File: config.mk
export PLATFORM = asap7
export DESIGN_NAME = uart_rx_ram_ctrl
export DESIGN_NICKNAME = d
export VERILOG_FILES = /design/src/rtl/uart_ram_pkg.sv /design/src/rtl/baud_tick_gen.sv /design/src/rtl/uart_rx_ram_ctrl.sv
export SDC_FILE = /design/constraint.sdc
export NUM_CORES = 1
export LEC_CHECK = 0
export ABC_CLOCK_PERIOD_IN_PS = 400
export BUFFER_PORTS_ARGS = -buffer_cell BUFx4_ASAP7_75t_R
export CORE_MARGIN = 1.5
export CORE_UTILIZATION = 44
export CORNER = WC
export CTS_CLUSTER_SIZE = 20
export DETAILED_ROUTE_END_ITERATION = 12
export PLACE_DENSITY = 0.75
export SETUP_SLACK_MARGIN = 50.0
export SKIP_LAST_GASP = 1
export SLEW_MARGIN = 10
export SYNTH_ARGS = -nofsm -noshare
export SYNTH_HDL_FRONTEND = slang
export SYNTH_SLANG_ARGS = --single-unit
File: constraint.sdc
# times in ps, capacitances in fF
create_clock -name CLOCK_50 -period 400 [get_ports CLOCK_50]
set_clock_uncertainty 20 [all_clocks]
set_input_delay 40 -clock CLOCK_50 [delete_from_list [all_inputs] [get_ports CLOCK_50]]
set_output_delay 40 -clock CLOCK_50 [all_outputs]
set_load 0.5 [all_outputs]
File: src/rtl/uart_ram_pkg.sv
// Shared definitions for the UART receive-to-RAM controller.
package uart_ram_pkg;

  localparam int FRAME_BITS = 10;
  localparam int DATA_BITS  = 8;
  localparam int BIT_CNT_W  = $clog2(DATA_BITS);

  localparam logic [2:0] ST_IDLE   = 3'd0;
  localparam logic [2:0] ST_START  = 3'd1;
  localparam logic [2:0] ST_DATA   = 3'd2;
  localparam logic [2:0] ST_STOP   = 3'd3;
  localparam logic [2:0] ST_SETTLE = 3'd4;
  localparam logic [2:0] ST_WRITE  = 3'd5;

  typedef enum logic [2:0] {
    S_IDLE   = ST_IDLE,
    S_START  = ST_START,
    S_DATA   = ST_DATA,
    S_STOP   = ST_STOP,
    S_SETTLE = ST_SETTLE,
    S_WRITE  = ST_WRITE
  } state_t;

endpackage

File: src/rtl/baud_tick_gen.sv
// Loadable baud down-counter: tick while the count is 0, then reload one full bit period.
module baud_tick_gen #(
  parameter int CLKS_PER_BIT = 5208,
  parameter int CNT_W        = $clog2(CLKS_PER_BIT)
) (
  input  logic             clk,
  input  logic             rst,
  input  logic             load,
  input  logic [CNT_W-1:0] load_val,
  output logic             tick
);

  logic [CNT_W-1:0] cnt;

  // Count down; an explicit load takes priority over the automatic reload at zero.
  always_ff @(posedge clk or posedge rst) begin
    if (rst) begin
      cnt <= '0;
    end else if (load) begin
      cnt <= load_val;
    end else if (cnt == '0) begin
      cnt <= CNT_W'(CLKS_PER_BIT - 1);
    end else begin
      cnt <= cnt - 1'b1;
    end
  end

  assign tick = (cnt == '0);

endmodule

File: src/rtl/uart_rx_ram_ctrl.sv
// Sequences an external 8N1 frame shift register and stores each good byte to RAM.
// Handshake: shift_en is a one-cycle strobe qualifying shift_bit; ram_we is a one-cycle
// strobe qualifying ram_addr/ram_data. Neither side can stall, so there is no ready.
module uart_rx_ram_ctrl
  import uart_ram_pkg::*;
#(
  parameter int CLKS_PER_BIT = 5208,
  parameter int ADDR_W       = 5
) (
  input  logic              CLOCK_50,
  input  logic              reset,
  input  logic              rx,
  input  logic              clear,
  input  logic [7:0]        frame_data,
  output logic              shift_en,
  output logic              shift_bit,
  output logic              ram_we,
  output logic [ADDR_W-1:0] ram_addr,
  output logic [7:0]        ram_data,
  output logic              busy,
  output logic              full,
  output logic              overflow,
  output logic              frame_err
);

  localparam int               CNT_W    = $clog2(CLKS_PER_BIT);
  localparam logic [ADDR_W-1:0] ADDR_MAX = '1;

  state_t                 state;
  state_t                 state_nxt;
  logic                   rx_meta;
  logic                   rx_s;
  logic                   armed;
  logic [BIT_CNT_W-1:0]   bit_cnt;
  logic                   settle_cnt;
  logic                   baud_load;
  logic                   baud_tick;
  logic [ADDR_W-1:0]      addr;
  logic                   stop_bad;

  baud_tick_gen #(
    .CLKS_PER_BIT (CLKS_PER_BIT),
    .CNT_W        (CNT_W)
  ) u_baud (
    .clk      (CLOCK_50),
    .rst      (reset),
    .load     (baud_load),
    .load_val (CNT_W'(CLKS_PER_BIT / 2)),
    .tick     (baud_tick)
  );

  // Two-flop synchroniser; resets to the idle-high line level so reset never looks like a start bit.
  always_ff @(posedge CLOCK_50 or posedge reset) begin
    if (reset) begin
      rx_meta <= 1'b1;
      rx_s    <= 1'b1;
    end else begin
      rx_meta <= rx;
      rx_s    <= rx_meta;
    end
  end

  // State register.
  always_ff @(posedge CLOCK_50 or posedge reset) begin
    if (reset) state <= S_IDLE;
    else       state <= state_nxt;
  end

  assign stop_bad = (state == S_STOP) && baud_tick && !rx_s;

  // Next-state and strobe decode.
  always_comb begin
    state_nxt = state;
    baud_load = 1'b0;
    shift_en  = 1'b0;
    shift_bit = 1'b0;
    ram_we    = 1'b0;
    busy      = (state != S_IDLE);
    case (state)
      S_IDLE: begin
        if (armed && !rx_s) begin
          baud_load = 1'b1;
          state_nxt = S_START;
        end
      end
      S_START: begin
        if (baud_tick) begin
          if (rx_s) begin
            state_nxt = S_IDLE;
          end else begin
            shift_en  = 1'b1;
            shift_bit = 1'b0;
            state_nxt = S_DATA;
          end
        end
      end
      S_DATA: begin
        if (baud_tick) begin
          shift_en  = 1'b1;
          shift_bit = rx_s;
          if (bit_cnt == BIT_CNT_W'(DATA_BITS - 1)) state_nxt = S_STOP;
        end
      end
      S_STOP: begin
        if (baud_tick) begin
          shift_en  = 1'b1;
          shift_bit = rx_s;
          state_nxt = rx_s ? S_SETTLE : S_IDLE;
        end
      end
      S_SETTLE: begin
        if (settle_cnt) state_nxt = S_WRITE;
      end
      S_WRITE: begin
        ram_we    = !full && !clear;
        state_nxt = S_IDLE;
      end
      default: state_nxt = S_IDLE;
    endcase
  end

  // Data-bit counter, only meaningful while in DATA.
  always_ff @(posedge CLOCK_50 or posedge reset) begin
    if (reset)                  bit_cnt <= '0;
    else if (state != S_DATA)   bit_cnt <= '0;
    else if (baud_tick)         bit_cnt <= bit_cnt + 1'b1;
  end

  // Two-cycle settle timer letting the shift register's registered output catch up.
  always_ff @(posedge CLOCK_50 or posedge reset) begin
    if (reset)                   settle_cnt <= 1'b0;
    else if (state == S_SETTLE)  settle_cnt <= ~settle_cnt;
    else                         settle_cnt <= 1'b0;
  end

  // Start detection is disarmed after a framing error until the line has been seen high (break handling).
  always_ff @(posedge CLOCK_50 or posedge reset) begin
    if (reset)         armed <= 1'b0;
    else if (stop_bad) armed <= 1'b0;
    else if (rx_s)     armed <= 1'b1;
  end

  // Capture the received byte at the end of SETTLE so it is stable through WRITE.
  always_ff @(posedge CLOCK_50 or posedge reset) begin
    if (reset)                                ram_data <= '0;
    else if (state == S_SETTLE && settle_cnt) ram_data <= frame_data;
  end

  // Write address and sticky flags; clear overrides everything including a pending write.
  always_ff @(posedge CLOCK_50 or posedge reset) begin
    if (reset) begin
      addr      <= '0;
      full      <= 1'b0;
      overflow  <= 1'b0;
      frame_err <= 1'b0;
    end else if (clear) begin
      addr      <= '0;
      full      <= 1'b0;
      overflow  <= 1'b0;
      frame_err <= 1'b0;
    end else begin
      if (stop_bad) frame_err <= 1'b1;
      if (state == S_WRITE) begin
        if (full)                  overflow <= 1'b1;
        else if (addr == ADDR_MAX) full     <= 1'b1;
        else                       addr     <= addr + 1'b1;
      end
    end
  end

  assign ram_addr = addr;

endmodule

File: asap7_excerpts/config.mk
# From asap7/config.mk (excerpt)
# The design's config.mk overrides what is set with ?=.
export DONT_USE_CELLS          = *x1p*_ASAP7* *xp*_ASAP7*
export DONT_USE_CELLS          += SDF* ICG*
export MIN_ROUTING_LAYER       ?= M2
export MIN_CLK_ROUTING_LAYER   ?= M4
export MAX_ROUTING_LAYER       ?= M7
File: asap7_excerpts/tech.lef
# From asap7/lef/asap7_tech_1x_201209.lef (excerpt)
LAYER M1
  TYPE ROUTING ;
  DIRECTION VERTICAL ;
  PITCH 0.036 ;
  WIDTH 0.018 ;
END M1
LAYER M2
  TYPE ROUTING ;
  DIRECTION HORIZONTAL ;
  WIDTH 0.018 ;
  PITCH 0.045 0.036 ;
END M2
LAYER M3
  TYPE ROUTING ;
  DIRECTION VERTICAL ;
  PITCH 0.036 ;
  WIDTH 0.018 ;
END M3
LAYER M4
  TYPE ROUTING ;
  DIRECTION HORIZONTAL ;
  PITCH 0.048 ;
  WIDTH 0.024 ;
END M4
LAYER M5
  TYPE ROUTING ;
  DIRECTION VERTICAL ;
  PITCH 0.048 ;
  WIDTH 0.024 ;
END M5
LAYER M6
  TYPE ROUTING ;
  DIRECTION HORIZONTAL ;
  PITCH 0.064 ;
  WIDTH 0.032 ;
END M6
LAYER M7
  TYPE ROUTING ;
  DIRECTION VERTICAL ;
  PITCH 0.064 ;
  WIDTH 0.032 ;
  TYPE ROUTING ;
  DIRECTION VERTICAL ;
END M7
# From asap7/lef/asap7sc7p5t_28_R_1x_220121a.lef (excerpt)
SITE asap7sc7p5t
  CLASS CORE ;
  SIZE 0.054 BY 0.270 ;
END asap7sc7p5t
File: asap7_excerpts/setRC.tcl
# From asap7/setRC.tcl (excerpt)
# Resistance in kohm and capacitance in fF, per um of wire. Final timing uses extracted values instead.
set_layer_rc -layer M2 -resistance 4.62311E-02 -capacitance 1.84542E-01
set_layer_rc -layer M3 -resistance 3.63251E-02 -capacitance 1.53955E-01
set_layer_rc -layer M4 -resistance 2.03083E-02 -capacitance 1.89434E-01
set_layer_rc -layer M5 -resistance 1.93005E-02 -capacitance 1.71593E-01
set_layer_rc -layer M6 -resistance 1.18619E-02 -capacitance 1.76146E-01
set_layer_rc -layer M7 -resistance 1.25311E-02 -capacitance 1.47030E-01
set_wire_rc -signal -resistance 3.23151E-02 -capacitance 1.73323E-01
set_wire_rc -clock -resistance 5.13971E-02 -capacitance 1.44549E-01
File: asap7_excerpts/cells.lib
/* Excerpt of the cell library that the flow read, with its values unchanged. It holds, for a
   selection of cell families, the type with the most instances after synthesis (run 1). It also
   covers part of the worst setup path after synthesis (run 1). Some of that path's arcs have their
   delay table, in full. Further tables are examples, with their first few index points only. All
   files have the units and conditions of the first. Everything else is left out. */
/* asap7/lib/NLDM/asap7sc7p5t_INVBUF_RVT_SS_nldm_220122.lib.gz */
library (asap7sc7p5t_INVBUF_RVT_SS_nldm_211120) {
  delay_model : table_lookup;
  capacitive_load_unit (1,ff);
  leakage_power_unit : "1pW";
  time_unit : "1ps";
  voltage_unit : "1V";
  nom_temperature : 100;
  nom_voltage : 0.63;
  operating_conditions (PVT_0P63V_100C) {
    process : 1;
    temperature : 100;
    voltage : 0.63;
  }
  lu_table_template (delay_template_7x7_x1) {
    variable_1 : input_net_transition;
    variable_2 : total_output_net_capacitance;
  }
  cell (INVx1_ASAP7_75t_R) {
    area : 0.04374;
    leakage_power () {
      value : 707.158;
    }
    pin (Y) {
      direction : output;
      function : "!A";
      max_capacitance : 46.08;
    }
    pin (A) {
      direction : input;
      capacitance : 0.578766;
    }
  }
  cell (INVx2_ASAP7_75t_R) {
    area : 0.05832;
    pin (Y) {
      direction : output;
      function : "!A";
      max_capacitance : 92.16;
      timing () {
        related_pin : "A";
        timing_sense : negative_unate;
        timing_type : combinational;
        cell_rise (delay_template_7x7_x1) {
          index_1 ("5, 10, 20, 40, 80, 160, 320");
          index_2 ("1.44, 2.88, 5.76, 11.52, 23.04, 46.08, 92.16");
          values ( \
            "9.24584, 13.9292, 23.2217, 41.7422, 78.5059, 152.194, 299.513", \
            "10.9434, 15.7006, 24.985, 43.476, 80.2601, 153.899, 301.223", \
            "14.43, 19.3887, 28.6687, 47.0249, 83.9176, 157.628, 304.745", \
            "19.1038, 26.0429, 36.1645, 54.5015, 91.3986, 164.954, 312.827", \
            "25.2373, 34.8508, 49.1032, 69.9361, 106.631, 179.957, 326.987", \
            "33.0349, 46.119, 65.9546, 95.3076, 137.415, 210.504, 357.275", \
            "42.7588, 60.8245, 88.3944, 128.872, 187.182, 271.311, 419" \
          );
        }
      }
    }
    pin (A) {
      direction : input;
      capacitance : 1.10936;
    }
  }
}
/* asap7/lib/NLDM/asap7sc7p5t_OA_RVT_SS_nldm_211120.lib.gz */
library (asap7sc7p5t_OA_RVT_SS_nldm_211120) {
  lu_table_template (delay_template_7x7_x1) {
    variable_1 : input_net_transition;
    variable_2 : total_output_net_capacitance;
  }
  power_lut_template (power_template_7x7_x1) {
    variable_1 : input_transition_time;
    variable_2 : total_output_net_capacitance;
  }
  cell (OA21x2_ASAP7_75t_R) {
    area : 0.10206;
    leakage_power () {
      value : 2495.68;
    }
    pin (Y) {
      direction : output;
      function : "(A1 * B) + (A2 * B)";
      max_capacitance : 92.16;
      timing () {
        related_pin : "A2";
        timing_sense : positive_unate;
        timing_type : combinational;
        cell_rise (delay_template_7x7_x1) {
          index_1 ("5, 10, 20, 40, 80, 160, 320");
          index_2 ("1.44, 2.88, 5.76, 11.52, 23.04, 46.08, 92.16");
          values ( \
            "29.5848, 35.3592, 45.4641, 64.3641, 101.466, 175.329, 322.85", \
            "31.1378, 36.9426, 47.0642, 66.0335, 103.02, 176.994, 324.393", \
            "34.4244, 40.1702, 50.2731, 69.1992, 106.305, 180.182, 327.698", \
            "40.7443, 46.4653, 56.5357, 75.4078, 112.544, 186.43, 333.962", \
            "50.5105, 56.3339, 66.6191, 85.5884, 122.577, 196.467, 344.012", \
            "64.0367, 69.9439, 80.5234, 99.415, 136.62, 210.302, 357.714", \
            "82.2653, 89.0499, 99.8085, 118.842, 156.047, 230.186, 377.94" \
          );
        }
      }
      internal_power () {
        related_pin : "B";
        when : "(!A1 * A2)";
        rise_power (power_template_7x7_x1) {
          index_1 ("5, 10");
          index_2 ("1.44, 2.88, 5.76");
          values ( \
            "0.137654, 0.143701, 0.149335", \
            "0.135728, 0.141562, 0.147293" \
          );
        }
      }
    }
    pin (A1) {
      direction : input;
      capacitance : 0.513005;
    }
    pin (A2) {
      direction : input;
      capacitance : 0.542924;
    }
    pin (B) {
      direction : input;
      capacitance : 0.531608;
    }
  }
}
/* asap7/lib/NLDM/asap7sc7p5t_SEQ_RVT_SS_nldm_220123.lib */
library (asap7sc7p5t_SEQ_RVT_SS_nldm_220123) {
  power_lut_template (passive_power_template_7x1) {
    variable_1 : input_transition_time;
  }
  cell (DFFASRHQNx1_ASAP7_75t_R) {
    area : 0.37908;
    leakage_power () {
      value : 4004.39;
    }
    pin (QN) {
      direction : output;
      function : "IQN";
      max_capacitance : 46.08;
    }
    pin (CLK) {
      direction : input;
      capacitance : 0.433982;
      internal_power () {
        when : "(!D * !RESETN * !SETN * !QN)";
        rise_power (passive_power_template_7x1) {
          index_1 ("5, 10");
          values ( \
            "0.212268, 0.210696" \
          );
        }
      }
    }
    pin (D) {
      direction : input;
      capacitance : 0.527811;
    }
    pin (RESETN) {
      direction : input;
      capacitance : 0.704025;
    }
    pin (SETN) {
      direction : input;
      capacitance : 1.02641;
    }
    ff (IQN,IQNN) {
      clear : "!SETN";
      clocked_on : "CLK";
      next_state : "!D";
      preset : "!RESETN";
    }
  }
}
/* asap7/lib/NLDM/asap7sc7p5t_SIMPLE_RVT_SS_nldm_211120.lib.gz */
library (asap7sc7p5t_SIMPLE_RVT_SS_nldm_211120) {
  lu_table_template (delay_template_7x7_x1) {
    variable_1 : input_net_transition;
    variable_2 : total_output_net_capacitance;
  }
  cell (AND3x1_ASAP7_75t_R) {
    area : 0.08748;
    pin (Y) {
      direction : output;
      function : "(A * B * C)";
      max_capacitance : 46.08;
      timing () {
        related_pin : "C";
        timing_sense : positive_unate;
        timing_type : combinational;
        cell_rise (delay_template_7x7_x1) {
          index_1 ("5, 10, 20, 40, 80, 160, 320");
          index_2 ("0.72, 1.44, 2.88, 5.76, 11.52, 23.04, 46.08");
          values ( \
            "34.1671, 40.0659, 50.325, 69.287, 106.292, 179.949, 327.05", \
            "35.3801, 41.2775, 51.5243, 70.4893, 107.495, 181.143, 328.236", \
            "37.4584, 43.3285, 53.571, 72.5493, 109.565, 183.218, 330.315", \
            "41.2338, 47.1267, 57.3482, 76.3289, 113.352, 187.009, 334.128", \
            "47.3412, 53.3992, 63.8947, 83.0765, 120.132, 193.68, 340.797", \
            "56.6691, 63.0106, 73.7099, 93.0475, 130.483, 204.179, 351.303", \
            "70.0145, 76.8904, 88.2058, 107.824, 145.312, 219.354, 366.719" \
          );
        }
      }
    }
    pin (A) {
      direction : input;
      capacitance : 0.548668;
    }
    pin (B) {
      direction : input;
      capacitance : 0.511133;
    }
    pin (C) {
      direction : input;
      capacitance : 0.510343;
    }
  }
  cell (NAND2x1_ASAP7_75t_R) {
    area : 0.08748;
    leakage_power () {
      value : 1019.9;
    }
    pin (Y) {
      direction : output;
      function : "(!A) + (!B)";
      max_capacitance : 46.08;
    }
    pin (A) {
      direction : input;
      capacitance : 0.924899;
    }
    pin (B) {
      direction : input;
      capacitance : 0.924444;
    }
  }
  cell (OR3x1_ASAP7_75t_R) {
    area : 0.08748;
    leakage_power () {
      value : 1201.74;
    }
    pin (Y) {
      direction : output;
      function : "(A) + (B) + (C)";
      max_capacitance : 46.08;
    }
    pin (A) {
      direction : input;
      capacitance : 0.549179;
    }
    pin (B) {
      direction : input;
      capacitance : 0.510903;
    }
    pin (C) {
      direction : input;
      capacitance : 0.511424;
    }
  }
}
* The excerpt's cells in the synthesized netlist (run 1) *
cells by type
  cell type                      number  area (µm²)
  DFFASRHQNx1                    39      14.784
  INVx1                          21      0.919
  OA21x2                         17      1.735
  NAND2x1                        12      1.050
  OR3x1                          10      0.875
  AND3x1                         9       0.787
  INVx2                          1       0.058
  types not in the excerpt (28)  84      9.462
  total                          193     29.670

* Slew, load and delay along the worst setup path after synthesis (run 1) *
Ideal clock, no wire load.

launch
  kind = reg-to-reg
  clock arrival at the launching flip-flop = 0.0 ps

arc by arc
  cell type    pins     edges       input transition (ps)  output load (fF)  arc delay (ps)
  DFFASRHQNx1  CLK->QN  rise->fall  0.0                    3.01              103.0
  BUFx3        A->Y     fall->fall  61.4                   6.07              52.6
  INVx2        A->Y     fall->rise  28.8                   2.76              21.8
  AND5x1       C->Y     rise->rise  26.5                   3.93              82.1
  AND3x1       C->Y     rise->rise  70.4                   0.54              44.4
  OA21x2       A2->Y    rise->rise  19.1                   0.53              30.5

end of the path
  arrival = 334.4 ps
  required time = 346.0 ps
  slack = 11.5 ps

==> impl_metrics.py, run 1 <==
metrics = {
    "outcome": {
        "status": "finished, violations left",
        "violations": "setup timing",
    },
    "clock_network": {
        "cts_root_buffer": "BUFx2",
        "cts_sinks": 39,
        "htree_levels": 2,
        "clk_path_buf_depth": 2,
        "cts_tree": "done",
        "cts_buffers": 5,
        "clk_latency_ps": 81,
        "clkTransAtPathRegs_ps": 55,
    },
    "pwr": {
        "power_density_mw_per_mm2": 7236,
        "switching_power_mw": 0.1140,
        "p_int_mw": 0.2101,
        "p_leak_nw": 611.0,
        "seqPwrFrac_pct": 30.6,
        "swShare_pct": 35.11,
        "max-vdd-ir-drop_v": 0.001995,
        "power_frac_comb_pct": 52.4,
        "clkPwrFrac_pct": 17.0,
    },
    "route": {
        "viasPerCell": 5.828,
        "initialDrtViolationCount": 57,
        "dr.pass1.iters": 3,
        "wire_per_inst_um": 1.624,
        "vias": 2343,
        "ant_nets": 0,
        "wirelength_um": 653,
        "drc_errors": 0,
    },
    "timing": {
        "setup_viol": 4,
        "tightestPinTransition_ps": 168.3,
        "tns_ps": -69.09,
        "fin_crit_sh_pct": 106.8,
        "fmax_mhz": 2340,
        "relSlewSlack_pct": 47.40,
        "report.final.slew_viol_count": 0,
        "holdWs_ps": 4.821,
        "grt_setup_unrepaired": "true",
        "min_period_ps": 427.3,
        "finalHoldViolCount": 0,
        "layout_setup_ws_ps": -27.35,
    },
    "place": {
        "gp_congestion": 0.5556,
        "portBuffers": 31,
        "hpwl_um": 402.1,
        "place_area_um2": 37.59,
    },
    "die": {
        "start_util_pct": 46.47,
        "die_w_um": 11.21,
        "core-area_um2": 63.85,
        "dieHeight_um": 11.21,
        "ioPinCount": 32,
        "num_rows": 29,
        "dieArea_um2": 125.7,
    },
    "critical_path": {
        "crit_arrival_ps": 367,
        "critPathKind": "reg -> out",
        "worstPathRequired_ps": 340,
        "rrSetupSlack_ps": -6,
        "rr_worst_depth": 6,
        "cp-start-kind": "flop",
        "critPathMaxFanout": 3,
        "r2r_start": "u_baud.cnt[12]$_DFF_PP0_",
        "reg2reg_to": "state[2]$_DFFE_PP0P_",
        "end_kind": "output port",
    },
    "finish": {
        "antennaDiodeCount": 0,
        "layout_commonest_cell": "BUFx2",
        "mostFrequentLayoutCells": "60 x BUFx2, 39 x DFFASRHQNx1, 39 x TIEHIx1, 27 x BUFx4, 19 x INVx1",
        "finalNetCount": 355,
        "synthToLayoutAreaGrowth_pct": 51.21,
        "drive_gt1_share_pct": 54.65,
        "fin_area_um2": 44.86,
    },
    "global_route": {
        "grt_max_degree": 25,
        "grt_pass1_vias": 2154,
        "grt-ovfl-total": 0,
        "gr-usage-all-layers_pct": 6.035,
        "grt_pass1_wl_um": 988,
    },
    "logic_synthesis": {
        "ys_seq_elements": 39,
        "yosys_warnings": 1,
        "syn_area_um2": 29.67,
        "synth_cell_type_count": 35,
        "yosysSeqAreaShare_pct": 49.83,
        "synthCells": 193,
        "avgSynthCellArea_um2": 0.1537,
    },
    "flow_run": {
        "drv_cap": 0,
    },
    "worst_hold_path": {
        "hp-class": "in -> async",
    },
}
## worst max path at each step
stage	startpoint	to	cells past startpoint
after global placement	u_baud.cnt[1]$_DFF_PP0_	u_baud.cnt[10]$_DFF_PP0_	5
after floorplan	state[0]$_DFFE_PP0P_	ram_addr[3]$_DFFE_PP0P_	5
after detailed placement	u_baud.cnt[2]$_DFF_PP0_	u_baud.cnt[10]$_DFF_PP0_	5
after global routing	u_baud.cnt[12]$_DFF_PP0_	shift_bit	4
final	u_baud.cnt[12]$_DFF_PP0_	shift_bit	4
after CTS	u_baud.cnt[11]$_DFF_PP0_	shift_bit	4
## logic make-up (layout without fill, tap and decap cells)
logic type | count (synthesis) | in the layout | synth area share [%]
compound gates | 44 | 44 | 16.66
other cells | 1 | 39 | 0.1474
simple gates | 68 | 70 | 22.41
xor+xnor | 6 | 6 | 3.292
flops | 39 | 39 | 49.83
buf+inv | 35 | 146 | 7.666
## worst max-delay path, stage by stage (launching register included)
cell,delay [ps]
DFFASRHQNx1,103
AND5x2,70
AND3x4,43
AND3x1,42
BUFx4f,28
## metal layers
metal / vias to the layer above / routed length, µm / GRT usage, %
M1: 914 / - / -
M2: 1284 / 234 / 13.24
M3: 125 / 341 / 12.04
M4: 20 / 57 / 2.150
M5: 0 / 18 / 2.021
M6: 0 / 0 / 0
M7: - / 0 / 0
## through the flow
stage          total power [mW]  std cells  setup slack, ps  utilization [%]
2_1_floorplan            0.2019        231            15.70                -
3_3_place_gp             0.2213        336            15.39            58.87
3_5_place_dp             0.2228        336            9.545            58.87
4_1_cts                  0.2988        377           -30.72            65.36
5_1_grt                  0.3353        402           -41.71            70.27
6_report                 0.3246        402           -27.35            70.27
## area by class of cell
class | count | area (µm²)
Fill cell | 319 | 18.98
Sequential cell | 39 | 14.78
Multi-Input combinational cell | 120 | 14.03
Timing Repair Buffer | 114 | 10.67
Tie cell | 39 | 1.706
Tap cell | 58 | 1.691
Inverter | 24 | 1.166
Clock buffer | 7 | 0.7436
Clock inverter | 1 | 0.07290
## state kept, by name, summed over array words and instances (netlist names)
register and cells:
u_baud.cnt 13, bit_cnt 3, settle_cnt 1, full 1
ram_data 8, overflow 1, frame_err 1, rx_s 1
armed 1, state 3, rx_meta 1, ram_addr 5
## cell usage after synthesis
library cell,count,area [µm²]
DFFASRHQNx1,39,14.78
INVx1,21,0.9185
OA21x2,17,1.735
NAND2x1,12,1.050
OR3x1,10,0.8748
AND3x1,9,0.7873
AND2x2,8,0.6998
AND4x1,7,0.7144
AO21x1,7,0.6124
AOI21x1,7,0.8165
NOR2x1,7,0.6124
OA211x2,5,0.5832
BUFx3,4,0.3499
BUFx6f,4,0.5832
OR2x2,4,0.3499
XNOR2x2,4,0.6415
AND4x2,3,0.3499
BUFx2,3,0.2187
OAI21x1,3,0.3499
AND5x1,2,0.2333
AOI211x1,2,0.3499
INVx3,2,0.1458
AND2x4,1,0.1458
AND3x4,1,0.2041
AO31x2,1,0.2333
AO32x1,1,0.1166
AO33x2,1,0.1458
INVx2,1,0.05832
NAND3x2,1,0.2916
OR4x1,1,0.1021
OR4x2,1,0.1166
OR5x1,1,0.1166
TIEHIx1,1,0.04374
XNOR2x1,1,0.1750
XOR2x2,1,0.1604
## power groups by stage
| stage | Sequential, mW | Clock (mW) | Combinational [mW] |
|---|---|---|---|
| after floorplan | 0.108 | 0 | 0.0936 |
| after global placement | 0.103 | 0 | 0.119 |
| after detailed placement | 0.103 | 0 | 0.119 |
| after CTS | 0.0991 | 0.0554 | 0.144 |
| after global routing | 0.100 | 0.0581 | 0.177 |
| final | 0.0993 | 0.0553 | 0.170 |
## timing repair
| item | in CTS | in global routing |
|---|---|---|
| endpoints found under the setup margin | 35 | 44 |
| cloned | 2 | 1 |
| endpoints found under the hold margin | 37 | 8 |
| hold buffers | 15 | 8 |
| pin swaps | 17 | 26 |
| resized for setup | 26 | 32 |
| setup buffers | 16 | 16 |
No activity file was read; power rests on OpenSTA's default activity.
==> run 2: changes to the inputs <==
--- a/config.mk
+++ b/config.mk
@@ -6,4 +6,5 @@
 export NUM_CORES = 1
 export LEC_CHECK = 0
+export ABC_AREA = 1
 export ABC_CLOCK_PERIOD_IN_PS = 400
 export BUFFER_PORTS_ARGS = -buffer_cell BUFx4_ASAP7_75t_R
@@ -13,5 +14,5 @@
 export CTS_CLUSTER_SIZE = 20
 export DETAILED_ROUTE_END_ITERATION = 12
-export PLACE_DENSITY = 0.75
+export PLACE_DENSITY = 0.74
 export SETUP_SLACK_MARGIN = 50.0
 export SKIP_LAST_GASP = 1
--- a/constraint.sdc
+++ b/constraint.sdc
@@ -4,3 +4,3 @@
 set_input_delay 40 -clock CLOCK_50 [delete_from_list [all_inputs] [get_ports CLOCK_50]]
 set_output_delay 40 -clock CLOCK_50 [all_outputs]
-set_load 0.5 [all_outputs]
+set_load 2 [all_outputs]
==> run 2 against run 1 <==
  * The run still ends with setup timing unresolved
  * Fmax shrank 4.7%
  * Sequential share of layout area shrank 1.7 points
  * Cell count grew 7.7%
  * Synthesized area grew 7.5%
  * Clock power shrank 13%
  * Power grew 4.2%
  * Sequential cell count is the same
  * Largest cell class is now multi-input combinational cells
==> impl_metrics.py, run 2 <==
metrics = {
    "outcome": {
        "status": "finished, violations left",
        "violations": "setup timing",
    },
    "critical_path": {
        "crit_arrival_ps": 388,
        "cp-start-kind": "flop",
        "worstPathRequired_ps": 340,
        "critPathKind": "reg -> out",
        "end_kind": "output port",
        "rrSetupSlack_ps": -43,
        "critPathMaxFanout": 3,
    },
    "timing": {
        "grt_setup_unrepaired": "true",
        "setup_viol": 33,
        "relSlewSlack_pct": 42.80,
        "min_period_ps": 448.5,
        "tns_ps": -670.8,
        "fmax_mhz": 2230,
        "tightestPinTransition_ps": 183.1,
        "layout_setup_ws_ps": -48.49,
        "report.final.slew_viol_count": 0,
        "finalHoldViolCount": 0,
        "fin_crit_sh_pct": 112.1,
    },
    "route": {
        "dr.pass1.iters": 2,
        "drc_errors": 0,
        "vias": 2386,
        "ant_nets": 0,
        "wirelength_um": 663,
        "wire_per_inst_um": 1.531,
        "viasPerCell": 5.510,
        "initialDrtViolationCount": 27,
    },
    "die": {
        "num_rows": 31,
        "die_w_um": 11.51,
        "core-area_um2": 70.96,
        "ioPinCount": 32,
        "dieArea_um2": 132.5,
        "start_util_pct": 44.93,
        "dieHeight_um": 11.51,
    },
    "clock_network": {
        "clkTransAtPathRegs_ps": 64,
        "htree_levels": 2,
        "clk_path_buf_depth": 2,
        "cts_sinks": 39,
        "cts_root_buffer": "BUFx2",
        "clk_latency_ps": 84,
        "cts_buffers": 5,
        "cts_tree": "done",
    },
    "logic_synthesis": {
        "synth-compound-area-share_pct": 15.73,
        "yosysMostFrequentCell": "DFFASRHQNx1",
        "yosys.area_share.simple_pct": 26.66,
        "synth_area_leaders": "DFFASRHQNx1 46%, NAND2x1 6.3%, NOR2x1 5.2%",
        "synth_top_cell_by_area": "DFFASRHQNx1",
        "synthCells": 212,
        "ys_seq_elements": 39,
        "avgSynthCellArea_um2": 0.1504,
        "ys.flop_type": "DFFASRHQNx1",
        "synth_cell_type_count": 35,
        "synthAdderAreaFrac_pct": 0,
        "synth_xor_area_share_pct": 3.567,
        "syn_area_um2": 31.89,
        "synth_async_sr_flop_share_pct": 100.0,
        "yosys_warnings": 1,
        "synth_comb_area_leader": "simple AND/OR/NAND/NOR gates",
        "yosysSeqAreaShare_pct": 46.36,
        "synth_common_cells": "39 x DFFASRHQNx1, 27 x INVx1, 23 x NAND2x1, 19 x NOR2x1, 13 x OA21x2",
        "synth_top_cell_area_share_pct": 46.36,
    },
    "flow_run": {
        "drv_cap": 0,
    },
    "pwr": {
        "max-vdd-ir-drop_v": 0.002849,
        "power_density_mw_per_mm2": 7139,
        "p_leak_nw": 647.3,
        "finalPower_mw": 0.3382,
    },
    "worst_hold_path": {
        "hp-class": "in -> async",
    },
    "finish": {
        "fill_cells": 353,
        "largest_reg_flops": 13,
        "drive_gt1_share_pct": 54.45,
        "finalNetCount": 382,
        "synthToLayoutAreaGrowth_pct": 48.56,
        "antennaDiodeCount": 0,
        "top_register": "u_baud.cnt",
        "mostFrequentLayoutCells": "68 x BUFx2, 39 x DFFASRHQNx1, 39 x TIEHIx1, 25 x BUFx4, 22 x INVx1",
        "layout_commonest_cell": "BUFx2",
    },
    "place": {
        "hpwl_um": 416.7,
        "gp_congestion": 0.5164,
        "place_ws_ps": 9.991,
        "portBuffers": 31,
    },
    "global_route": {
        "grt_pass1_vias": 2331,
        "gr-usage-all-layers_pct": 6.021,
        "grt_max_degree": 27,
        "grt_pass1_wl_mm": 1.059,
        "grt-ovfl-total": 0,
    },
}
run 2: cell count changes after synthesis, moves of 4 or more:
cell | previous run | this run
NAND2x1 | 12 | 23
NOR2x1 | 7 | 19
OA211x2 | 5 | 0
OR3x1 | 10 | 1
NOR2x2 | 0 | 7
OA21x2 | 17 | 13
NAND2x2 | 0 | 5
AND4x1 | 7 | 0
INVx1 | 21 | 27
OAI21x1 | 3 | 7
AOI21x1 | 7 | 12
run 2: worst paths after layout:
check | startpoint | endpoint | cells past startpoint
setup / recovery | u_baud.cnt[7]$_DFF_PP0_ | shift_en | 6
hold / removal | reset | u_baud.cnt[3]$_DFF_PP0_ | 3
setup reg to reg | u_baud.cnt[7]$_DFF_PP0_ | bit_cnt[0]$_DFFE_PP0P_ | 9
hold reg to reg | rx_meta$_DFF_PP1_ | rx_s$_DFF_PP1_ | 1
max in group asynchronous | reset | ram_data[0]$_DFFE_PP0P_ | 4
min in group CLOCK_50 | rx | rx_meta$_DFF_PP1_ | 4
run 2: through the flow:
step                      util, %  instance area [µm²]  instances  hold WS [ps]
after floorplan                 -                33.74        250         1.143
after global placement      55.29                39.23        356         38.54
after detailed placement    55.29                39.23        356         38.61
after CTS                   63.96                45.39        420         6.863
after global routing        66.76                47.37        433         6.194
final                       66.76                47.37        433         7.082
run 2: worst max-delay path: stages, from the launching register on:
cell and delay, ps:
DFFASRHQNx1 115, NAND2x1 41, NOR2x2 29, NAND3x2 31
NOR2x2 25, OA21x2 34, BUFx6f 27
run 2: area by class of cell:
| class | instances | area [µm²] | area share (%) |
|---|---|---|---|
| Multi-Input combinational cell | 133 | 15.80 | 33.36 |
| Clock buffer | 5 | 0.3645 | 0.7695 |
| Timing Repair Buffer | 119 | 10.88 | 22.96 |
| Inverter | 33 | 1.735 | 3.663 |
| Tie cell | 39 | 1.706 | 3.601 |
| Sequential cell | 39 | 14.78 | 31.21 |
| Clock inverter | 3 | 0.2916 | 0.6156 |
| Tap cell | 62 | 1.808 | 3.817 |
run 2: timing repair:
item                                    CTS  global route
pin swaps                                20            16
cloned                                    0             1
gates resized for setup                  40            27
endpoints found under the hold margin    40             0
hold buffers                             23             0
endpoints found under the setup margin   39            42
setup buffers                            33            12
run 2: routing by layer:
| metal | wire length, µm | track usage, % | vias to the layer above | share of wire, % |
|---|---|---|---|---|
| M2 | 240 | 12.54 | 1309 | 36 |
| M6 | 0 | 0 | 0 | 0 |
| M3 | 352 | 12.77 | 117 | 53 |
| M5 | 24 | 2.209 | 0 | 3.6 |
| M7 | 0 | 0 | - | 0 |
| M4 | 46 | 1.694 | 23 | 6.9 |
| M1 | - | - | 937 | - |
run 2: kinds of logic after synthesis:
| logic type | count (synthesis) |
|---|---|
| and+or+nand+nor | 81 |
| AOI/OAI and AO/OA | 45 |
| DFF | 39 |
| buffers and inverters | 39 |
| xor gates and xnor gates | 7 |
| other | 1 |
run 2: power by group:
part | total [mW] | leakage (nW) | switching (mW) | internal [mW]
clock | 0.0481 | 9.66 | 0.0341 | 0.0140
sequential | 0.0976 | 80.6 | 0.0128 | 0.0847
combinational | 0.192 | 557 | 0.0941 | 0.0978
==> run 3: changes to the inputs <==
Settings changed: SETUP_SLACK_MARGIN 50.0 to 15.0.
==> run 3 against run 2 <==
  * Sequential share of layout area increased by 1.8 points
  * The flow still finishes with violations (setup timing)
  * Sequential power increased by 0.5%
  * Sequential cell count unchanged
  * Count of clock-buffer cells in the layout increased by 1
  * Cell count is 5.5% lower
  * Die area unchanged
  * Worst hold slack improved by 11 ps
==> impl_metrics.py, run 3 (synthesis gave the netlist of run 2 again) <==
metrics = {
    "route": {
        "m3_wirelength_um": 314,
        "routed.top_layer": "M5",
        "wirelength_um": 583,
        "wire_per_inst_um": 1.425,
        "dr.pass1.iters": 2,
        "m4_length_um": 46,
        "wl_m2_um": 209,
        "drc_errors": 0,
        "vias": 2233,
        "ant_nets": 0,
        "initialDrtViolationCount": 37,
        "viasPerCell": 5.460,
    },
    "timing": {
        "fmax_mhz": 2279,
        "min_period_ps": 438.8,
        "layout_setup_ws_ps": -38.79,
        "report.final.slew_viol_count": 0,
        "holdWs_ps": 18.41,
        "finalHoldViolCount": 0,
        "tns_ps": -272.1,
        "setup_viol": 18,
        "fin_crit_sh_pct": 109.7,
        "tightestPinTransition_ps": 122.6,
        "grt_setup_unrepaired": "true",
        "relSlewSlack_pct": 61.69,
    },
    "die": {
        "dieArea_um2": 132.5,
        "die_w_um": 11.51,
        "dieHeight_um": 11.51,
        "num_rows": 31,
        "start_util_pct": 44.93,
        "core-area_um2": 70.96,
        "ioPinCount": 32,
    },
    "pwr": {
        "p_leak_nw": 581.2,
        "max-vdd-ir-drop_v": 0.001897,
        "power_density_mw_per_mm2": 7064,
        "finalPower_mw": 0.3168,
    },
    "critical_path": {
        "end_kind": "output port",
        "critPathKind": "reg -> out",
        "critPathMaxFanout": 3,
        "crit_arrival_ps": 379,
        "cp-start-kind": "flop",
        "worstPathRequired_ps": 340,
    },
    "outcome": {
        "status": "finished, violations left",
        "violations": "setup timing",
    },
    "place": {
        "portBuffers": 31,
        "hpwl_um": 420.5,
        "place_ws_ps": 13.76,
        "gp_congestion": 0.5390,
    },
    "finish": {
        "mostFrequentLayoutCells": "53 x BUFx2, 39 x DFFASRHQNx1, 39 x TIEHIx1, 28 x BUFx4, 26 x INVx1",
        "post-route-util_pct": 63.20,
        "antennaDiodeCount": 0,
        "finalNetCount": 358,
        "largest_reg_flops": 13,
        "synthToLayoutAreaGrowth_pct": 40.65,
        "drive_gt1_share_pct": 48.99,
        "top_register": "u_baud.cnt",
        "layout_commonest_cell": "BUFx2",
    },
    "clock_network": {
        "clk_latency_ps": 82,
        "clk_path_buf_depth": 2,
        "htree_levels": 2,
        "cts_tree": "done",
        "clkTransAtPathRegs_ps": 60,
        "cts_buffers": 5,
        "cts_root_buffer": "BUFx2",
        "cts_sinks": 39,
    },
    "flow_run": {
        "drv_cap": 0,
    },
    "global_route": {
        "grt_pass1_wl_um": 963,
        "gr-usage-all-layers_pct": 5.407,
        "grt_max_degree": 20,
        "grt_pass1_vias": 2166,
        "grt-ovfl-total": 0,
    },
    "worst_hold_path": {
        "hp-class": "in -> async",
    },
}
run 3: cell types whose count changed in the layout (fill, tap and decap cells not counted), moves of 2 or more:
cell	previous run	this run
INVx1	22	26
BUFx2	68	53
BUFx3	14	7
AND2x4	2	0
AND2x2	6	8
INVx2	7	5
BUFx6f	13	8
AND3x1	4	6
BUFx4	25	28
run 3: timing repair:
action / in CTS / in global routing
gates cloned: 0 / 1
hold buffers: 24 / 0
hold endpoints to repair: 34 / 0
gates resized for setup: 14 / 32
endpoints found under the setup margin: 11 / 36
setup buffers: 15 / 6
pin swaps: 6 / 12
run 3: critical path, stage by stage (launching register included):
cell	delay, ps
DFFASRHQNx1	113
NAND2x1	38
NOR2x2	28
NAND3x2	34
NOR2x2	23
OA21x2	32
BUFx6f	27
run 3: per-layer routing:
metal / global-route usage [%] / up-vias
M3: 11.41 / 88
M1: - / 889
M5: 1.135 / 0
M7: 0 / -
M6: 0 / 0
M2: 11.17 / 1233
M4: 2.526 / 23
run 3: path summary, 6_finish.rpt:
check	from	end	slack, ps	depth (start not counted)
max	u_baud.cnt[11]$_DFF_PP0_	shift_en	-39	6
min	reset	u_baud.cnt[6]$_DFF_PP0_	18	4
max reg2reg	state[2]$_DFFE_PP0P_	ram_data[4]$_DFFE_PP0P_	-18	6
min reg2reg	rx_meta$_DFF_PP1_	rx_s$_DFF_PP1_	41	1
max in group asynchronous	reset	settle_cnt$_DFF_PP0_	213	5
min in group CLOCK_50	clear	ram_addr[1]$_DFFE_PP0P_	19	5
run 3: area by class of cell:
cell class | instances | area, µm²
Multi-Input combinational cell | 133 | 15.44
Clock inverter | 2 | 0.1750
Sequential cell | 39 | 14.78
Tie cell | 39 | 1.706
Clock buffer | 6 | 0.5686
Fill cell | 349 | 26.11
Tap cell | 62 | 1.808
Inverter | 33 | 1.618
Timing Repair Buffer | 95 | 8.748
run 3: power breakdown:
group | total (mW) | internal (mW) | switching [mW]
clock network | 0.0522 | 0.0204 | 0.0317
logic | 0.167 | 0.0814 | 0.0847
registers | 0.0981 | 0.0847 | 0.0133
total | 0.317 | 0.187 | 0.130
run 3: stage by stage:
step	cell area (µm²)	instances
3_3_place_gp	39.03	355
2_1_floorplan	33.55	250
5_1_grt	44.85	409
3_5_place_dp	39.03	355
6_report	44.85	409
4_1_cts	42.94	402
